**src/rtl/uart_8250_pkg.sv**
```systemverilog
// Shared constants for the 8250-compatible UART: register indices, IIR codes,
// LSR bit positions and loopback frame timing.
package uart_8250_pkg;

    localparam logic [2:0] RBR_THR = 3'd0;
    localparam logic [2:0] IER_DLM = 3'd1;
    localparam logic [2:0] IIR_FCR = 3'd2;
    localparam logic [2:0] LCR     = 3'd3;
    localparam logic [2:0] MCR     = 3'd4;
    localparam logic [2:0] LSR     = 3'd5;
    localparam logic [2:0] MSR     = 3'd6;
    localparam logic [2:0] SCR     = 3'd7;

    localparam logic [7:0] IIR_RLS  = 8'h06;
    localparam logic [7:0] IIR_RDA  = 8'h04;
    localparam logic [7:0] IIR_THRE = 8'h02;
    localparam logic [7:0] IIR_NONE = 8'h01;

    localparam int LSR_DR   = 0;
    localparam int LSR_OE   = 1;
    localparam int LSR_THRE = 5;
    localparam int LSR_TEMT = 6;

    // 10 bits x 16 oversample ticks per frame
    localparam logic [7:0] FRAME_LEN = 8'd160;

    function automatic logic [15:0] eff_divisor(input logic [15:0] d);
        return (d == 16'd0) ? 16'd1 : d;
    endfunction

endpackage

```
**src/rtl/uart_8250_baud_tx.sv**
```systemverilog
// Loopback frame timer: D clocks per oversample tick, FRAME_LEN ticks per frame.
// A start pulse launches a frame; done pulses on the last clock of it.
module uart_8250_baud_tx
    import uart_8250_pkg::*;
(
    input  logic        clk,
    input  logic        rst,
    input  logic [15:0] divisor,
    input  logic        start,
    output logic        busy,
    output logic        done
);

    logic [15:0] div_cnt_r;
    logic [7:0]  tick_cnt_r;
    logic        busy_r;
    logic [15:0] div_eff_s;
    logic        tick_s;

    assign div_eff_s = eff_divisor(divisor);
    // >= keeps the counter sane if the divisor shrinks mid-frame
    assign tick_s    = busy_r && (div_cnt_r >= (div_eff_s - 16'd1));
    assign done      = tick_s && (tick_cnt_r == (FRAME_LEN - 8'd1));
    assign busy      = busy_r;

    // Divisor and tick counters advance only while a frame is in flight
    always_ff @(posedge clk or posedge rst) begin
        if (rst) begin
            busy_r     <= 1'b0;
            div_cnt_r  <= 16'd0;
            tick_cnt_r <= 8'd0;
        end else if (start) begin
            busy_r     <= 1'b1;
            div_cnt_r  <= 16'd0;
            tick_cnt_r <= 8'd0;
        end else if (busy_r) begin
            if (tick_s) begin
                div_cnt_r  <= 16'd0;
                tick_cnt_r <= tick_cnt_r + 8'd1;
                if (done) begin
                    busy_r <= 1'b0;
                end
            end else begin
                div_cnt_r <= div_cnt_r + 16'd1;
            end
        end
    end

endmodule

```
**src/rtl/uart_8250.sv**
```systemverilog
// 8250/16450-style UART register block on a 32-bit Wishbone classic slave.
// Transmitted bytes loop back to the receiver after one divisor-timed frame.
module uart_8250
    import uart_8250_pkg::*;
#(
    parameter logic [31:0] BASE_ADDR = 32'h1250_0000
) (
    input  logic        CLK_I,
    input  logic        RST_I,
    input  logic [31:0] ADR_I,
    input  logic [31:0] DAT_I,
    output logic [31:0] DAT_O,
    input  logic        WE_I,
    input  logic [3:0]  SEL_I,
    input  logic        STB_I,
    output logic        ACK_O,
    input  logic        CYC_I,
    output logic        INT_O
);

    logic        ack_r, int_r, thr_full_r, go_r, dr_r, oe_r, thre_r, temt_r, thre_pend_r;
    logic [31:0] dat_r;
    logic [3:0]  ier_r;
    logic [4:0]  mcr_r;
    logic [7:0]  lcr_r, scr_r, dll_r, dlm_r, rbr_r, thr_r, shift_r;
    logic [2:0]  idx_s;
    logic [7:0]  rdata_s, lsr_s, iir_s;
    logic        access_s, wr_s, rd_s, dlab_s, busy_s, done_s;
    logic        thr_wr_s, rbr_rd_s, lsr_rd_s, iir_rd_s, ier_wr_s;
    logic        unused_s;

    assign idx_s    = ADR_I[4:2];
    assign access_s = (ADR_I[31:5] == BASE_ADDR[31:5]) && CYC_I && STB_I && !ack_r;
    assign wr_s     = access_s && WE_I && SEL_I[0];
    assign rd_s     = access_s && !WE_I;
    assign dlab_s   = lcr_r[7];
    assign thr_wr_s = wr_s && (idx_s == RBR_THR) && !dlab_s;
    assign ier_wr_s = wr_s && (idx_s == IER_DLM) && !dlab_s;
    assign rbr_rd_s = rd_s && (idx_s == RBR_THR) && !dlab_s;
    assign iir_rd_s = rd_s && (idx_s == IIR_FCR);
    assign lsr_rd_s = rd_s && (idx_s == LSR);
    assign lsr_s    = {1'b0, temt_r, thre_r, 3'b000, oe_r, dr_r};
    assign unused_s = ^{ADR_I[1:0], DAT_I[31:8], SEL_I[3:1]};

    assign DAT_O = dat_r;
    assign ACK_O = ack_r;
    assign INT_O = int_r;

    uart_8250_baud_tx u_baud (
        .clk     (CLK_I),
        .rst     (RST_I),
        .divisor ({dlm_r, dll_r}),
        .start   (go_r),
        .busy    (busy_s),
        .done    (done_s)
    );

    // Interrupt identification by fixed priority
    always_comb begin
        iir_s = IIR_NONE;
        if (oe_r && ier_r[2]) begin
            iir_s = IIR_RLS;
        end else if (dr_r && ier_r[0]) begin
            iir_s = IIR_RDA;
        end else if (thre_pend_r && ier_r[1]) begin
            iir_s = IIR_THRE;
        end else begin
            iir_s = IIR_NONE;
        end
    end

    // Read data mux
    always_comb begin
        rdata_s = 8'h00;
        case (idx_s)
            RBR_THR: rdata_s = dlab_s ? dll_r : rbr_r;
            IER_DLM: rdata_s = dlab_s ? dlm_r : {4'h0, ier_r};
            IIR_FCR: rdata_s = iir_s;
            LCR:     rdata_s = lcr_r;
            MCR:     rdata_s = {3'b000, mcr_r};
            LSR:     rdata_s = lsr_s;
            SCR:     rdata_s = scr_r;
            default: rdata_s = 8'h00;
        endcase
    end

    // Bus handshake, registered read data and interrupt line
    always_ff @(posedge CLK_I or posedge RST_I) begin
        if (RST_I) begin
            ack_r <= 1'b0;
            dat_r <= 32'h0000_0000;
            int_r <= 1'b0;
        end else begin
            ack_r <= access_s;
            int_r <= (iir_s != IIR_NONE);
            if (rd_s) begin
                dat_r <= {24'h00_0000, rdata_s};
            end
        end
    end

    // Configuration registers written from the bus
    always_ff @(posedge CLK_I or posedge RST_I) begin
        if (RST_I) begin
            ier_r <= 4'h0;
            lcr_r <= 8'h00;
            mcr_r <= 5'h00;
            scr_r <= 8'h00;
            dll_r <= 8'h01;
            dlm_r <= 8'h00;
        end else if (wr_s) begin
            case (idx_s)
                RBR_THR: if (dlab_s) dll_r <= DAT_I[7:0];
                IER_DLM: if (dlab_s) dlm_r <= DAT_I[7:0]; else ier_r <= DAT_I[3:0];
                LCR:     lcr_r <= DAT_I[7:0];
                MCR:     mcr_r <= DAT_I[4:0];
                SCR:     scr_r <= DAT_I[7:0];
                default: ;
            endcase
        end
    end

    // Transmit holding/shifter, receive buffer and line status
    always_ff @(posedge CLK_I or posedge RST_I) begin
        if (RST_I) begin
            thr_r       <= 8'h00;
            shift_r     <= 8'h00;
            rbr_r       <= 8'h00;
            thr_full_r  <= 1'b0;
            go_r        <= 1'b0;
            dr_r        <= 1'b0;
            oe_r        <= 1'b0;
            thre_r      <= 1'b1;
            temt_r      <= 1'b1;
            thre_pend_r <= 1'b0;
        end else begin
            // THR moves to the shifter one cycle after it is seen full with the shifter idle
            go_r <= thr_full_r && !busy_s && !go_r;
            if (go_r) begin
                shift_r <= thr_r;
            end
            if (thr_wr_s) begin
                thr_r      <= DAT_I[7:0];
                thr_full_r <= 1'b1;
                thre_r     <= 1'b0;
                temt_r     <= 1'b0;
            end else if (go_r) begin
                thr_full_r <= 1'b0;
                thre_r     <= 1'b1;
                temt_r     <= 1'b0;
            end else if (done_s && !thr_full_r) begin
                temt_r <= 1'b1;
            end
            if (done_s) begin
                rbr_r <= shift_r;
                dr_r  <= 1'b1;
            end else if (rbr_rd_s) begin
                dr_r <= 1'b0;
            end
            oe_r <= (oe_r && !lsr_rd_s) || (done_s && dr_r && !rbr_rd_s);
            if (thr_wr_s) begin
                thre_pend_r <= 1'b0;
            end else if ((go_r && !thre_r) || (ier_wr_s && DAT_I[1] && !ier_r[1] && thre_r)) begin
                thre_pend_r <= 1'b1;
            end else if (iir_rd_s && (iir_s == IIR_THRE)) begin
                thre_pend_r <= 1'b0;
            end
        end
    end

endmodule

```
**config.mk**
```make
export PLATFORM = asap7
export DESIGN_NAME = uart_8250
export DESIGN_NICKNAME = d
export VERILOG_FILES = /design/src/rtl/uart_8250_pkg.sv /design/src/rtl/uart_8250_baud_tx.sv /design/src/rtl/uart_8250.sv
export SDC_FILE = /design/constraint.sdc
export NUM_CORES = 1
export LEC_CHECK = 0
export BUFFER_PORTS_ARGS = -buffer_cell BUFx2_ASAP7_75t_R
export CORE_ASPECT_RATIO = 1.2
export CORE_MARGIN = 0.75
export CORE_UTILIZATION = 45
export CORNER = TC
export CTS_CLUSTER_DIAMETER = 30
export DETAILED_ROUTE_END_ITERATION = 8
export GPL_TIMING_DRIVEN = 0
export PLACE_DENSITY_LB_ADDON = 0.2
export SETUP_SLACK_MARGIN = 30.0
export SYNTH_ARGS = -nofsm -noshare
export SYNTH_HDL_FRONTEND = slang
export SYNTH_SLANG_ARGS = --single-unit
```
**constraint.sdc**
```tcl
# times in ps, capacitances in fF
create_clock -name CLK_I -period 1360 [get_ports CLK_I]
set_input_delay 136 -clock CLK_I [delete_from_list [all_inputs] [get_ports CLK_I]]
set_output_delay 136 -clock CLK_I [all_outputs]
set_load 1 [all_outputs]
```
**Word level (Yosys, flattened, before mapping)**

Cells that the tools add are included.

- $add $sub $neg: 3
- $lt $le $gt $ge: 1
- Eq/ne operators: 10
- Multiplexer cells: 29
- Bitwise operators: 1
- Reduce and logical (&&, ||, !) cells: 57

Operator list:

| operator | number |
|---|---|
| two-way mux 16 bit | 4 |
| one-hot mux 8 bit (7 select lines) | 1 |
| two-way mux 8 bit | 5 |
| logical AND 1 bit | 30 |
| equality test 27 x 24 -> 1 bit, second input constant | 1 |
| adder 16 x 1 -> 16 bit, second input constant | 1 |
| >= comparator 16 bit | 1 |
| logical NOT 16 bit | 1 |
| two-way mux 1 bit | 16 |
| subtractor 16 x 1 -> 16 bit, second input constant | 1 |
| logical NOT 1 bit | 10 |
| equality test 3 bit, second input constant | 3 |
| AND reduction 3 bit | 3 |
| adder 8 x 1 -> 8 bit, second input constant | 1 |
| equality test 8 x 2 -> 1 bit, second input constant | 1 |
| equality test 8 bit, second input constant | 1 |
| inequality test 8 x 1 -> 1 bit, second input constant | 1 |
| AND reduction 2 bit | 4 |
| nonzero test 2 bit | 4 |
| equality test 3 x 2 -> 1 bit, second input constant | 2 |
| two-way mux 3 bit | 2 |
| nonzero test 3 bit | 2 |
| equality test 3 x 1 -> 1 bit, second input constant | 1 |
| logical NOT 3 bit | 1 |
| other kinds (3) | 4 |

- Register bits after elaboration: 107
- Output and inout bits: 34
- Logic and storage cells: 123

**Depth between registers and ports, before layout**

Gate-level depths: netlist of the first run.

- Depth in word-level cells: 14
- Depth in mapped cells: 13
- Mapped depth without buffers: 10

**By module**

Synthesis of the first run repeated with hierarchy kept, for this count alone.

- Cell total of the unflattened synthesis: 670
- Area total of the unflattened synthesis: 94.960 µm²

Modules (own cells, without submodules):

| module | instances | cells an instance | area an instance (µm²) | seq. area each (µm²) |
|---|---|---|---|---|
| uart_8250 | 1 | 424 | 62.475 | 31.085 |
| uart_8250_baud_tx | 1 | 246 | 32.484 | 9.477 |

**Worst setup path after synthesis of the first run**

Ideal clock, no wire load.

- Path kind: input -> register
- Start point: in ADR_I[5]
- End point: reg scr_r[0]
- Setup time: 18.8 ps
- Arrival time: 481.1 ps
- Setup slack: 860.1 ps
- Stages on the path: 11
- Buffers on the path: 3
- Path through: OR4x1 > OR5x1 > OR4x1 > OR4x1 > BUFx2 > OR3x1 > OR2x2 > BUFx2 > BUFx2 > NAND2x1 > OA21x2

- Longest elaborated chain between the ends: 7

Ends and longest elaborated chain:

| element | RTL line | source |
|---|---|---|
| from (decl) | uart_8250.sv:10 | `input logic [31:0] ADR_I,` |
| equality test 27 x 24 -> 1 bit | uart_8250.sv:33 | `assign access_s = (ADR_I[31:5] == BASE_ADDR[31:5]) && CYC_I && STB_I && !ack_r;` |
| logical AND 1 bit (3 in a row) | uart_8250.sv:33 |  |
| logical AND 1 bit (2 in a row) | uart_8250.sv:34 | `assign wr_s = access_s && WE_I && SEL_I[0];` |
| AND reduction 2 bit (no line) | n/a |  |
| to (signal assigned) | uart_8250.sv:117 | `SCR: scr_r <= DAT_I[7:0];` |
| to (decl) | uart_8250.sv:25 | `logic [7:0] lcr_r, scr_r, dll_r, dlm_r, rbr_r, thr_r, shift_r;` |

Every way passes these cells.
A chain may end at the register's enable or synchronous reset.

**Final worst setup path of the first run**

- Start point: reg dll_r[5]
- End point: reg u_baud.div_cnt_r[2]

- Longest elaborated chain between the ends: 8

Ends and longest elaborated chain:

| element | RTL line | source |
|---|---|---|
| from (decl) | uart_8250.sv:25 |  |
| from (signal assigned) | uart_8250.sv:113 | `RBR_THR: if (dlab_s) dll_r <= DAT_I[7:0];` |
| logical NOT 16 bit | uart_8250_pkg.sv:28 | `return (d == 16'd0) ? 16'd1 : d;` |
| two-way mux 16 bit * | uart_8250_pkg.sv:28 |  |
| subtractor 16 x 1 -> 16 bit * | uart_8250_baud_tx.sv:22 | `assign tick_s = busy_r && (div_cnt_r >= (div_eff_s - 16'd1));` |
| >= comparator 16 bit * | uart_8250_baud_tx.sv:22 |  |
| logical AND 1 bit * | uart_8250_baud_tx.sv:22 |  |
| two-way mux 16 bit * | uart_8250_baud_tx.sv:37 | `if (tick_s) begin` |
| two-way mux 16 bit * | uart_8250_baud_tx.sv:36 | `end else if (busy_r) begin` |
| two-way mux 16 bit * | uart_8250_baud_tx.sv:32 | `end else if (start) begin` |
| to (signal assigned) | uart_8250_baud_tx.sv:44 | `div_cnt_r <= div_cnt_r + 16'd1;` |
| to (decl) | uart_8250_baud_tx.sv:14 | `logic [15:0] div_cnt_r;` |

Every way passes the cells marked *; elsewhere a longest branch is shown, timed or not. The select of a mux whose other input is x is not followed.

==> summary.md, run 1 <==
The flow ran to the end, and the final reports show no timing, DRC or antenna violations. For this run, the post-layout net count is 933. The layout cell share with drive strength beyond 1 is 34.7%, and the count of cells along the worst register-to-register path is 11. The tools report the count of inserted antenna diode cells as 0. In the post-synthesis netlist, the cell with the most instances is DFFASRHQNx1_ASAP7_75t_R. Area share of the largest cell type after synthesis: 43.0%. The final RePlAce weighted congestion is 0.588. The most used flip-flop cell after synthesis is DFFASRHQNx1_ASAP7_75t_R.

The class of the tightest hold or removal check was flip-flop to flip-flop. Of the total power, the share spent switching nets is 33.3%. During placement, the flow inserted port buffers numbering 52.

Of all cell types, the one taking the most synthesized area is DFFASRHQNx1_ASAP7_75t_R. The total negative slack for setup checks was 0 ps; the global route total overflow was 0. Setup repair after global routing left no endpoint under its margin. In this run, flip-flops and latches consume 50.4% of the power.

The setup-violating endpoint count in the final report came out at 0. The count of distinct cell types in the synthesized netlist is 46. The die covers 255 µm². The area growth from synthesis to layout is 16.1%. The logs give 1412 ps for the required time of the critical path and 108 µm² for the standard cell area after detailed placement. Among all stages on the critical path, the largest delay is contributed by DFFASRHQNx1_ASAP7_75t_R. The worst path needs 502 ps of the cycle, external delays included.

The run gives 0 as the detailed-route DRC error count. For the pin count of the biggest net entering global routing, the log shows 45. Once the floorplan was initialized, standard cells occupied 45.7% of the core.

The clock passes through at most 2 buffers. The mean area per synthesized cell came out at 0.142 µm². The final instance area is 109 µm². The cell depth of the worst hold path was 1. Dividing the detail-routed wire length by the instance count gives 2.01 µm.

Synthesis produced 666 cells. The number of gates resized after cts is 0, and the maximum single-stage delay on the critical path is 90 ps. For this design the static power due to leakage is 93.6 nW.

Peak clock frequency supported by timing: 1990 MHz. Across every metal layer, demand over resource in global routing totals 9.68%. Detailed routing inserted a total of 6738 vias.

The final hold violation count was 0; the buffers inserted during post-CTS setup optimization was 0. Across the run, the number of max-cap violations was 0. The total net switching power was 0.0419 mW. The run gives 554 ps as the data arrival at the endpoint of the critical path. The fraction of registers with async set/reset is 100%, and the slew of the pin with the lowest slew margin is 96.7 ps. The yosys synthesis warning count is 1, and the remaining antenna violation count is 0. The post-route clock skew is 6.00 ps, and the wire length of the first global-routing pass is 3.13 mm. After the first detailed-routing iteration, the DRC count stood at 227. The cell sitting at the root of the clock tree is a BUFx4_ASAP7_75t_R. The run gives 0.544 mV as the worst supply voltage drop on vdd. Clock tree synthesis inserted a total of 9 buffers. Element type at the critical path end: a flip-flop. The share of total power in the clock network was 39.1%; the number of inserted filler cells in the final layout was 1076.

Clock-pin slew was measured on the worst setup and hold paths at 34 ps. The overall power after layout is 0.126 mW, and the sequential fraction of the synthesis area is 43.0%. Along the worst path, the maximum fanout reaches 10. In the final layout, the multi-input gates occupy 45.8 µm². In the finished design, the share of the clock period the worst path needs comes to 36.9%.

Sorting the synthesized cells by how often they occur yields DFFASRHQNx1_ASAP7_75t_R (107), NAND2x1_ASAP7_75t_R (69), OA21x2_ASAP7_75t_R (65). The number of global-route vias before repair was 6263; the internal power summed over all cells was 0.0837 mW. The worst setup path is launched from a flip-flop.

The flip-flop and latch count after synthesis was 107; the number of iterations in the first detailed-routing pass was 4. The critical path is of the flip-flop to flip-flop type. The worst pin sits at a relative slew slack of 69.8%. The HPWL after detailed placement is 1.51 mm. Height of the die: 17.4 µm.

The max-slew violation count is 0, and the proportion of power drawn by combinational gates is 10.5%. The floorplan die width was 14.7 µm; the number of H-tree branching levels was 3. 107 I/O pins were placed. For this design the ratio of total power to cell area is 1150 nW/µm². The critical path goes through AND4x1 > BUFx3 > AND3x2 > OR2x2 > XNOR2x2 > OA211x2 > AO221x1 > AOI22x1 > AND3x1 > BUFx3 > AND3x1. In this run the standard cell core region covers 206 µm². The logs give 40.6 µm² for the sequential cell area in the final layout and 1.97 mm for the routed wire length.

In the post-synthesis netlist, the biggest area contributors are DFFASRHQNx1_ASAP7_75t_R (43%), OA21x2_ASAP7_75t_R (7.0%), NAND2x1_ASAP7_75t_R (6.4%). The run gives 107 as the clock sink total. The number of buffers inserted for hold repair after clock tree synthesis is 0. For the worst-skew pair, the clock arrives at the later sink with an insertion delay of 69 ps.

The number of vias per cell was 6.87; the mapped cell area was 94.3 µm². TritonCTS built the clock tree. For the number of placement rows, the log shows 58.
power groups by stage:
stage | clock, mW | sequential (mW) | combinational (mW)
6_report | 0.0491 | 0.0634 | 0.0132
5_1_grt | 0.0526 | 0.0633 | 0.0140
4_1_cts | 0.0499 | 0.0634 | 0.0130
3_5_place_dp | 0 | 0.0657 | 0.0130
3_3_place_gp | 0 | 0.0662 | 0.0121
2_1_floorplan | 0 | 0.0660 | 0.00832
logic make-up after synthesis:
logic type | count (synthesis) | share of synthesized area (%)
adders and majority gates | 2 | 0.278
other | 2 | 0.0928
AOI/OAI and AO/OA | 164 | 20.1
DFF | 107 | 43.0
and+or+nand+nor | 247 | 24.9
xor gates and xnor gates | 19 | 3.28
buffers and inverters | 125 | 8.33
placed cells by master (no fill, tap or decap), drive strengths merged, types with 6 or more instances in the layout:
cell       synthesis  final
AND2              24     24
AND3              34     34
AND4              14     14
AO21              25     25
AOI21             19     19
BUF               66    130
DFFASRHQN        107    107
INV               59     65
NAND2             70     70
NAND3              6      6
NOR2              13     13
OA21              65     65
OA211             11     11
OA222              9      9
OAI21             16     16
OR2               22     22
OR3               29     29
OR4               22     22
TIEHI              1    107
TIELO              1     24
XNOR2             13     13
XOR2               6      6
final timing paths:
path                       slack, ps                   end  startpoint
hold reg to reg                   57              DAT_O[6]    DAT_O[6]
min in group asynchronous         83  u_baud.div_cnt_r[14]       RST_I
max in group asynchronous       1122              dll_r[0]       RST_I
setup reg to reg                 858   u_baud.div_cnt_r[2]    dll_r[5]
hold / removal                    57              DAT_O[6]    DAT_O[6]
setup / recovery                 858   u_baud.div_cnt_r[2]    dll_r[5]
sequential cells by signal (all words and copies together) (netlist names):
signal / count
mcr_r: 5
lcr_r: 8
thre_pend_r: 1
thre_r: 1
rbr_r: 8
u_baud.tick_cnt_r: 8
dll_r: 8
shift_r: 8
scr_r: 8
dr_r: 1
dlm_r: 8
u_baud.div_cnt_r: 16
ier_r: 4
thr_r: 8
temt_r: 1
INT_O: 1
oe_r: 1
ACK_O: 1
u_baud.busy: 1
go_r: 1
thr_full_r: 1
DAT_O: 8
per-layer routing:
layer	global-route usage, %	up-vias	routed length, µm
M7	0	-	0
M6	0	0	0
M5	3.15	0	61
M4	1.75	65	169
M3	20.4	387	1030
M2	22.0	3761	706
M1	-	2525	-
per-stage QoR:
step	utilization (%)	hold WS [ps]	worst slack, ps	instances
2_1_floorplan	-	55.3	813	795
3_3_place_gp	51.9	58.1	687	963
3_5_place_dp	52.3	59.1	819	965
4_1_cts	53.1	57.7	864	981
5_1_grt	53.1	59.0	844	981
6_report	53.1	56.6	858	981
critical path, delay by kind of cell, from the launching register on:
kind	cells	cell delay, ps
AND/OR/NAND/NOR	5	186
AO/OA/AOI/OAI	3	102
flip-flops	1	90
buffers and inverters	2	67
XOR/XNOR	1	34
layout make-up:
cell class                 count  area share, %
multi-input combinational    432           41.8
clock inverter                 6          0.546
tap                          116           3.09
tie                          131           5.23
sequential                   107           37.0
buffer                        66           4.82
clock buffer                  10          0.906
inverter                      59           2.38
timing repair buffer          54           4.16
Power figures use the tool's default switching activity.
==> run 2, diff against run 1 <==
Clock period 1360 ps to 430 ps, I/O delays scaled along.
==> run 2 against run 1 <==
The flow now finishes with violations (negative setup slack). Via count rose by 4.5%. Sequential cell count did not move. Register-to-register slack worse by 890 ps. Worst setup slack lost 890 ps. Sequential power grew to 3.2 times the previous value. Global-route usage up 0.43 points. First-iteration DRC count is 28% lower. Cell count rose by 4.3%. Non-clock buffer count up 42.
==> summary.md, run 2 (synthesized netlist as in run 1, its figures left out) <==
Dividing the detail-routed via count by the number of cells gives 6.88. Setup repair after global routing could not meet its margin everywhere. The register with the most flip-flops in the layout has 16 of them. For the data arrival at the endpoint of the critical path, the log shows 513 ps. For the final hold violation count, the log shows 0.

In the global route stage, M2 resource usage came out at 23.3%. IR analysis of the VDD net gives a maximum drop of 1.60 mV. The run finished, with violations left. The routed wire length came out at 2.11 mm. Period utilization: 107%. For this run the aggregate overflow at the end of global routing stands at 0.

The element type at the critical path end is a flip-flop. For the worst-skew pair, the clock arrives at the later sink with an insertion delay of 71 ps. Buffers placed on the I/O ports in this run total 52. Detailed routing placed a total of 188 µm of wire on M4. Setup violations remaining at the end of the flow were counted as 30. The routed design could run at a clock period as short as 461 ps. The total power density per cell area was 3620 nW/µm²; the proportion of power drawn by combinational gates was 10.2%. The number of global-route vias before repair was 6526. The floorplan die width came out at 14.7 µm. In this run the core area contains 58 standard-cell rows. Cells with a size suffix above 1 make up 38.6% of the layout. The checks that failed: negative setup slack. At the placement stage, the worst setup path has a slack of -58.3 ps. The longest clock path from root to sink contains 2 buffers. The standard cell area after detailed placement is 108 µm², and the overall die area is 255 µm². The number of H-tree branching levels came out at 3. The tools report the count of inserted antenna diode cells as 0.

In the global route stage, overall resource usage came out at 10.1%. The tightest min-delay check is of the primary input to flip-flop type. For the number of nets in the finished design, the log shows 975. In the final timing run, aggregate negative setup slack is -577 ps. In this run the remaining antenna-violating nets after routing total 0. The minimum hold slack was 0.235 ps.

The share of total power in the clock network was 41.7%; the boundary pin count was 107. The slew of the pin with the lowest slew margin came out at 133 ps. After detailed routing, the average wire length per cell comes to 2.06 µm. The pin count of the biggest net entering global routing was 40; the leakage power of the design was 106 nW. The first global-routing pass estimated 3.28 mm of wire. The switching power share of the total is 32.0%.

Of all nets on the critical path, the largest fanout is 7. The final standard cell count with taps included and fillers excluded came out at 1023. The run gives 0 as the max-cap check violation count. For this design the total switching power over the nets is 0.133 mW.

Global routing consumed, on the M4 layer, 1.31% of the routing resources. The run gives 115 µm² as the final instance area. In the layout the commonest cells are DFFASRHQNx1_ASAP7_75t_R (107), TIEHIx1_ASAP7_75t_R (107), BUFx2_ASAP7_75t_R (104).

The area growth from synthesis to layout was 21.9%. Start-to-end type of the worst setup path: flip-flop to flip-flop. Summed over all nets, the half-perimeter wirelength after detailed placement is 1.54 mm. The design draws 0.416 mW. At the end of routability-driven placement, the weighted congestion stood at 0.590. At the worst endpoint, the required time is 482 ps.

The cell sitting at the root of the clock tree is a BUFx4_ASAP7_75t_R. Wire segments on M3 add up to 1.09 mm in the final route. The number of iterations in the first detailed-routing pass is 4.

The run gives 21.8% as the routing usage on M3. The internal portion of the total power is 0.283 mW. For the max-slew violation count, the log shows 0. The worst-case setup margin in the final layout was -30.6 ps; the number of DRC markers in iteration 0 was 164. For this configuration, the core starts out at a cell density of 45.7%. Measured along the y axis, the die boundary spans 17.4 µm.

The core region is 206 µm². The register bank with the most flops was u_baud.div_cnt_r. For the final database, setup skew stands at 6.88 ps. The most used routing layer was M2.

The logs give 55.7% for the final core utilization and 48.1% for the power share of the sequential group. Headroom to the max-slew limit came out at 58.4%. The post-CTS clock slew at the launch and capture registers of the worst setup and hold paths is 32 ps, and the total CTS buffers is 9. In the final routing, the length of wire on M2 measures 773 µm.

The via count was 7042. Counting tap cells, the placed design contains a total of 965 instances. TritonCTS built the clock tree.

The worst setup path is launched from a flip-flop. After detailed routing, the number of remaining DRC violations is 0. The peak clock frequency supported by timing was 2170 MHz; the clock sink total was 107.
run 2: worst paths after layout:
path / from / endpoint / slack, ps / cells after the start
max: dll_r[6] / temt_r / -31 / 13
min: DAT_I[5] / lcr_r[5] / 0.2 / 3
max reg2reg: dll_r[6] / temt_r / -31 / 13
min reg2reg: DAT_O[3] / DAT_O[3] / 56 / 1
max in group asynchronous: RST_I / dll_r[0] / 290 / 4
min in group asynchronous: RST_I / u_baud.tick_cnt_r[3] / 12 / 3
run 2: cell type report:
class	instances	area, µm²
buffer	66	5.95
inverter	59	2.62
sequential	107	40.6
clock buffer	12	1.40
multi-input combinational	432	46.4
fill	1140	91.4
tap	116	3.38
clock inverter	4	0.481
tie	131	5.73
timing repair buffer	96	8.35
run 2: worst max-delay path, stage by stage (launching register included):
cell                     delay (ps)
DFFASRHQNx1_ASAP7_75t_R          63
BUFx6f_ASAP7_75t_R               20
AND4x1_ASAP7_75t_R               33
BUFx6f_ASAP7_75t_R               24
AND5x2_ASAP7_75t_R               42
AO21x2_ASAP7_75t_R               26
XNOR2x1_ASAP7_75t_R              22
AND5x1_ASAP7_75t_R               43
AND4x1_ASAP7_75t_R               33
AOI22x1_ASAP7_75t_R              18
AOI211x1_ASAP7_75t_R             37
BUFx6f_ASAP7_75t_R               29
AND3x1_ASAP7_75t_R               24
OA211x2_ASAP7_75t_R              26
run 2: power groups by stage:
stage	Clock, mW	Combinational [mW]	Sequential, mW
6_report	0.174	0.0423	0.200
3_5_place_dp	0	0.0411	0.208
3_3_place_gp	0	0.0383	0.208
5_1_grt	0.183	0.0449	0.200
2_1_floorplan	0	0.0262	0.208
4_1_cts	0.175	0.0414	0.200
run 2: timing repair:
item / in CTS / in global routing
hold endpoints to repair: 33 / 1
hold buffers: 2 / 1
resized for setup: 28 / 0
setup buffers: 26 / 12
setup endpoints to repair: 36 / 36
gates cloned: 1 / 0
pin swaps: 27 / 9
run 2: per-layer routing:
metal  vias up  part of all wire [%]
M7           -                     0
M6           0                     0
M5           0                   2.5
M4          51                   8.9
M3         440                    52
M2        3942                    37
M1        2609                     -
==> run 3, diff against run 2 <==
Settings changed: CELL_PAD_IN_SITES_DETAIL_PLACEMENT set to 1, CELL_PAD_IN_SITES_GLOBAL_PLACEMENT set to 1, CORE_UTILIZATION 45 to 42.
==> run 3 against run 2 <==
Power fell by 3.7%. Worst setup slack got worse by 2.5 ps. The flow still finishes with violations (negative setup slack). Sequential share of layout area is 0.18 points higher. Global-route usage is essentially flat. Clock power is 9% lower. Maximum frequency decreased by 0.55%. Die area increased by 6.5%. Via count is 1.4% lower. Worst hold slack improved by 3.5 ps. Clock-buffer cell count rose by 1. Largest cell class unchanged. Largest power group unchanged. Critical endpoint is now rbr_r[4]. Register-to-register slack worse by 3 ps.
==> summary.md, run 3 (synthesized netlist as in run 1, its figures left out) <==
The flow ran to the end, but the final reports show violations. The final reports fail on negative setup slack. The final route contains 6946 vias. Post-CTS clock slew at the launch and capture registers of the worst setup and hold paths: 30 ps. The switching power share of the total was 29.8%.

After routing, the total negative slack on setup checks comes to -700 ps. The worst setup path is of the flip-flop to flip-flop kind. Hold path startpoint: DAT_I[6].

The total power density per cell area was 3510 nW/µm²; the worst supply voltage drop on vdd was 1.90 mV. Counting instances, the worst hold path has a depth of 3. The total net switching power is 0.119 mW, and the number of nets in the finished design is 971. For this design the top-level I/O count stands at 107.

The run gives 3.48 mm as the wire length of the first global-routing pass. The total CTS buffers was 9. The register bank with the most flops is u_baud.div_cnt_r. For this design, the sink count on the clock tree is 107. The cell at the slowest stage of the critical path was DFFASRHQNx1_ASAP7_75t_R. For this run, design rule violations remaining after detail routing come to 0. The later pin in the worst-skew pair is clocked with a latency of 67 ps. Setup repair after global routing could not meet its margin everywhere. Dividing the detail-routed wire length by the instance count gives 2.16 µm. The post-route clock skew is 5.26 ps.

The element type at the critical path end is a flip-flop. The remaining antenna violation count was 0. The tools report the internal power summed over all cells as 0.281 mW. The critical register-to-register path startpoint was dll_r[7]. The number of buffers added on ports is 52. The starting density of the core is 42.6%, and the routed wire length is 2.21 mm. The worst hold path terminates at lcr_r[6].

The initialized floorplan defines 60 standard-cell rows. In this run the register-to-register setup slack is -33 ps. The peak clock frequency supported by timing is 2160 MHz, and the layout cell share with drive strength beyond 1 is 38.2%.

The global route total overflow is 0, and the height of the die is 17.9 µm. Dominant delay contributor by cell family on the critical path: simple AND/OR/NAND/NOR gates. For this run, the detailed router's first-pass iteration total came to 4.

The tools report the worst-case setup margin in the final layout as -33.1 ps. The floorplan die width is 15.2 µm, and the overall power after layout is 0.401 mW. The worst pin sits at a relative slew slack of 64.5%.

The share of total power dissipated in the clock network is 39.4%. The maximum single-stage delay on the critical path was 64 ps; the largest buffer count on any clock path was 2. The tree is rooted in a BUFx4_ASAP7_75t_R. The tools report the max-slew violation count as 0.

Max-cap violations in this run came to 0. The logs give 45 for the pin count of the biggest net entering global routing and 6841 for the number of global-route vias before repair. Walking the worst path, the cells encountered are BUFx6f > AND4x1 > BUFx6f > NAND3x2 > OR4x1 > BUFx3 > XNOR2x2 > MAJx2 > MAJx2 > NAND2x2 > AOI211x1 > BUFx3 > AND3x1 > AOI21x1. Fill cells in the final layout number 1534. Along the worst path, the maximum fanout reaches 8. The analysis attributes to cell leakage a power of 105 nW. In the layout the commonest cells are DFFASRHQNx1_ASAP7_75t_R (107), TIEHIx1_ASAP7_75t_R (107), BUFx2_ASAP7_75t_R (102). Data on the critical path is required at its endpoint by 478 ps. After floorplanning, the core was sized to cover 221 µm².

Across every metal layer, demand over resource in global routing totals 10.1%. The overall die area is 272 µm². TritonCTS built the clock tree. Dividing the detail-routed via count by the number of cells gives 6.80. The tools report the final RePlAce weighted congestion as 0.617. Data on the critical path arrives at its endpoint at 511 ps. Endpoint of the most critical register-to-register path: rbr_r[4].

0 antenna diodes ended up in the layout. The count of cells along the worst register-to-register path works out to 14. The final hold violation count was 0. Dividing the final minimum period by the clock period gives 108%. At the pin with the least slew margin, the transition time is 114 ps. The proportion of power drawn by combinational gates was 10.5%; the area growth from synthesis to layout was 21.2%. The register with the most flip-flops in the layout has 16 of them. The category of the worst setup path launch point is a flip-flop. The estimated wirelength of the detail-placed design is 1.64 mm.

The class of the tightest hold or removal check was primary input to flip-flop. Final critical-path required period: 463 ps. Together, buffers and inverters on the worst path number 4. Registers are responsible for 50.1% of the overall power.

The detailed router finished its first iteration with 175 violations. The clock tree synthesis step divided the H-tree into 3 levels. For the setup-violating endpoint count in the final report, the log shows 30.
[run 3: power groups by stage]
stage / Combinational (mW) / Clock, mW / Sequential (mW)
after floorplan: 0.0262 / 0 / 0.208
after global placement: 0.0386 / 0 / 0.208
after detailed placement: 0.0413 / 0 / 0.208
after CTS: 0.0414 / 0.160 / 0.201
after global routing: 0.0449 / 0.169 / 0.200
final: 0.0423 / 0.158 / 0.201
[run 3: worst max path at each step]
| stage | slack [ps] | cells after the start | startpoint | to |
|---|---|---|---|---|
| 2_1_floorplan | -17 | 12 | dll_r[0] | temt_r |
| 3_3_place_gp | -53 | 11 | dll_r[5] | u_baud.div_cnt_r[2] |
| 3_5_place_dp | -59 | 11 | dlm_r[1] | u_baud.div_cnt_r[3] |
| 4_1_cts | -36 | 13 | dll_r[7] | temt_r |
| 5_1_grt | -47 | 13 | dll_r[7] | temt_r |
| 6_report | -33 | 14 | dll_r[7] | rbr_r[4] |
[run 3: cell type report]
type,count,area (µm²),area share [%]
Tie cell,131,5.73,5.01
Multi-Input combinational cell,432,46.4,40.6
Tap cell,120,3.50,3.06
Buffer,66,5.72,5.00
Sequential cell,107,40.6,35.5
Clock inverter,1,0.102,0.0893
Inverter,59,2.62,2.30
Clock buffer,13,1.52,1.33
Timing Repair Buffer,92,8.15,7.13
[run 3: routing by layer]
layer	global-route usage (%)	wire length, µm	vias to the layer above
M3	22.5	1190	340
M2	21.7	794	3931
M6	0	0	0
M5	3.15	80	0
M4	1.65	145	77
M1	-	-	2598
M7	0	0	-
[run 3: through the flow]
step	setup WS [ps]	hold slack [ps]	cells	cell area, µm²	util (%)
floorplan	-17.3	48.9	795	100	-
global placement	-53.5	58.4	967	107	48.5
detailed placement	-58.6	58.7	969	108	48.9
CTS	-35.9	3.10	1015	114	51.4
global route	-47.1	1.78	1021	114	51.7
finish	-33.1	3.74	1021	114	51.7
[run 3: worst register-to-register path, delay by kind of cell (launching register included)]
family                     cells  stage delay (ps)
and+or+nand+nor                5              135
buffers and inverters          4              108
DFF                            1               64
adders and majority gates      2               61
AOI/OAI and AO/OA              2               49
xor gates and xnor gates       1               26
[run 3: what timing repair did]
item / CTS / global route
setup endpoints to repair: 36 / 36
gates resized for setup: 24 / 0
cloned: 1 / 0
endpoints found under the hold margin: 29 / 0
setup buffers: 30 / 6
pin swaps: 19 / 8
hold buffers: 1 / 0
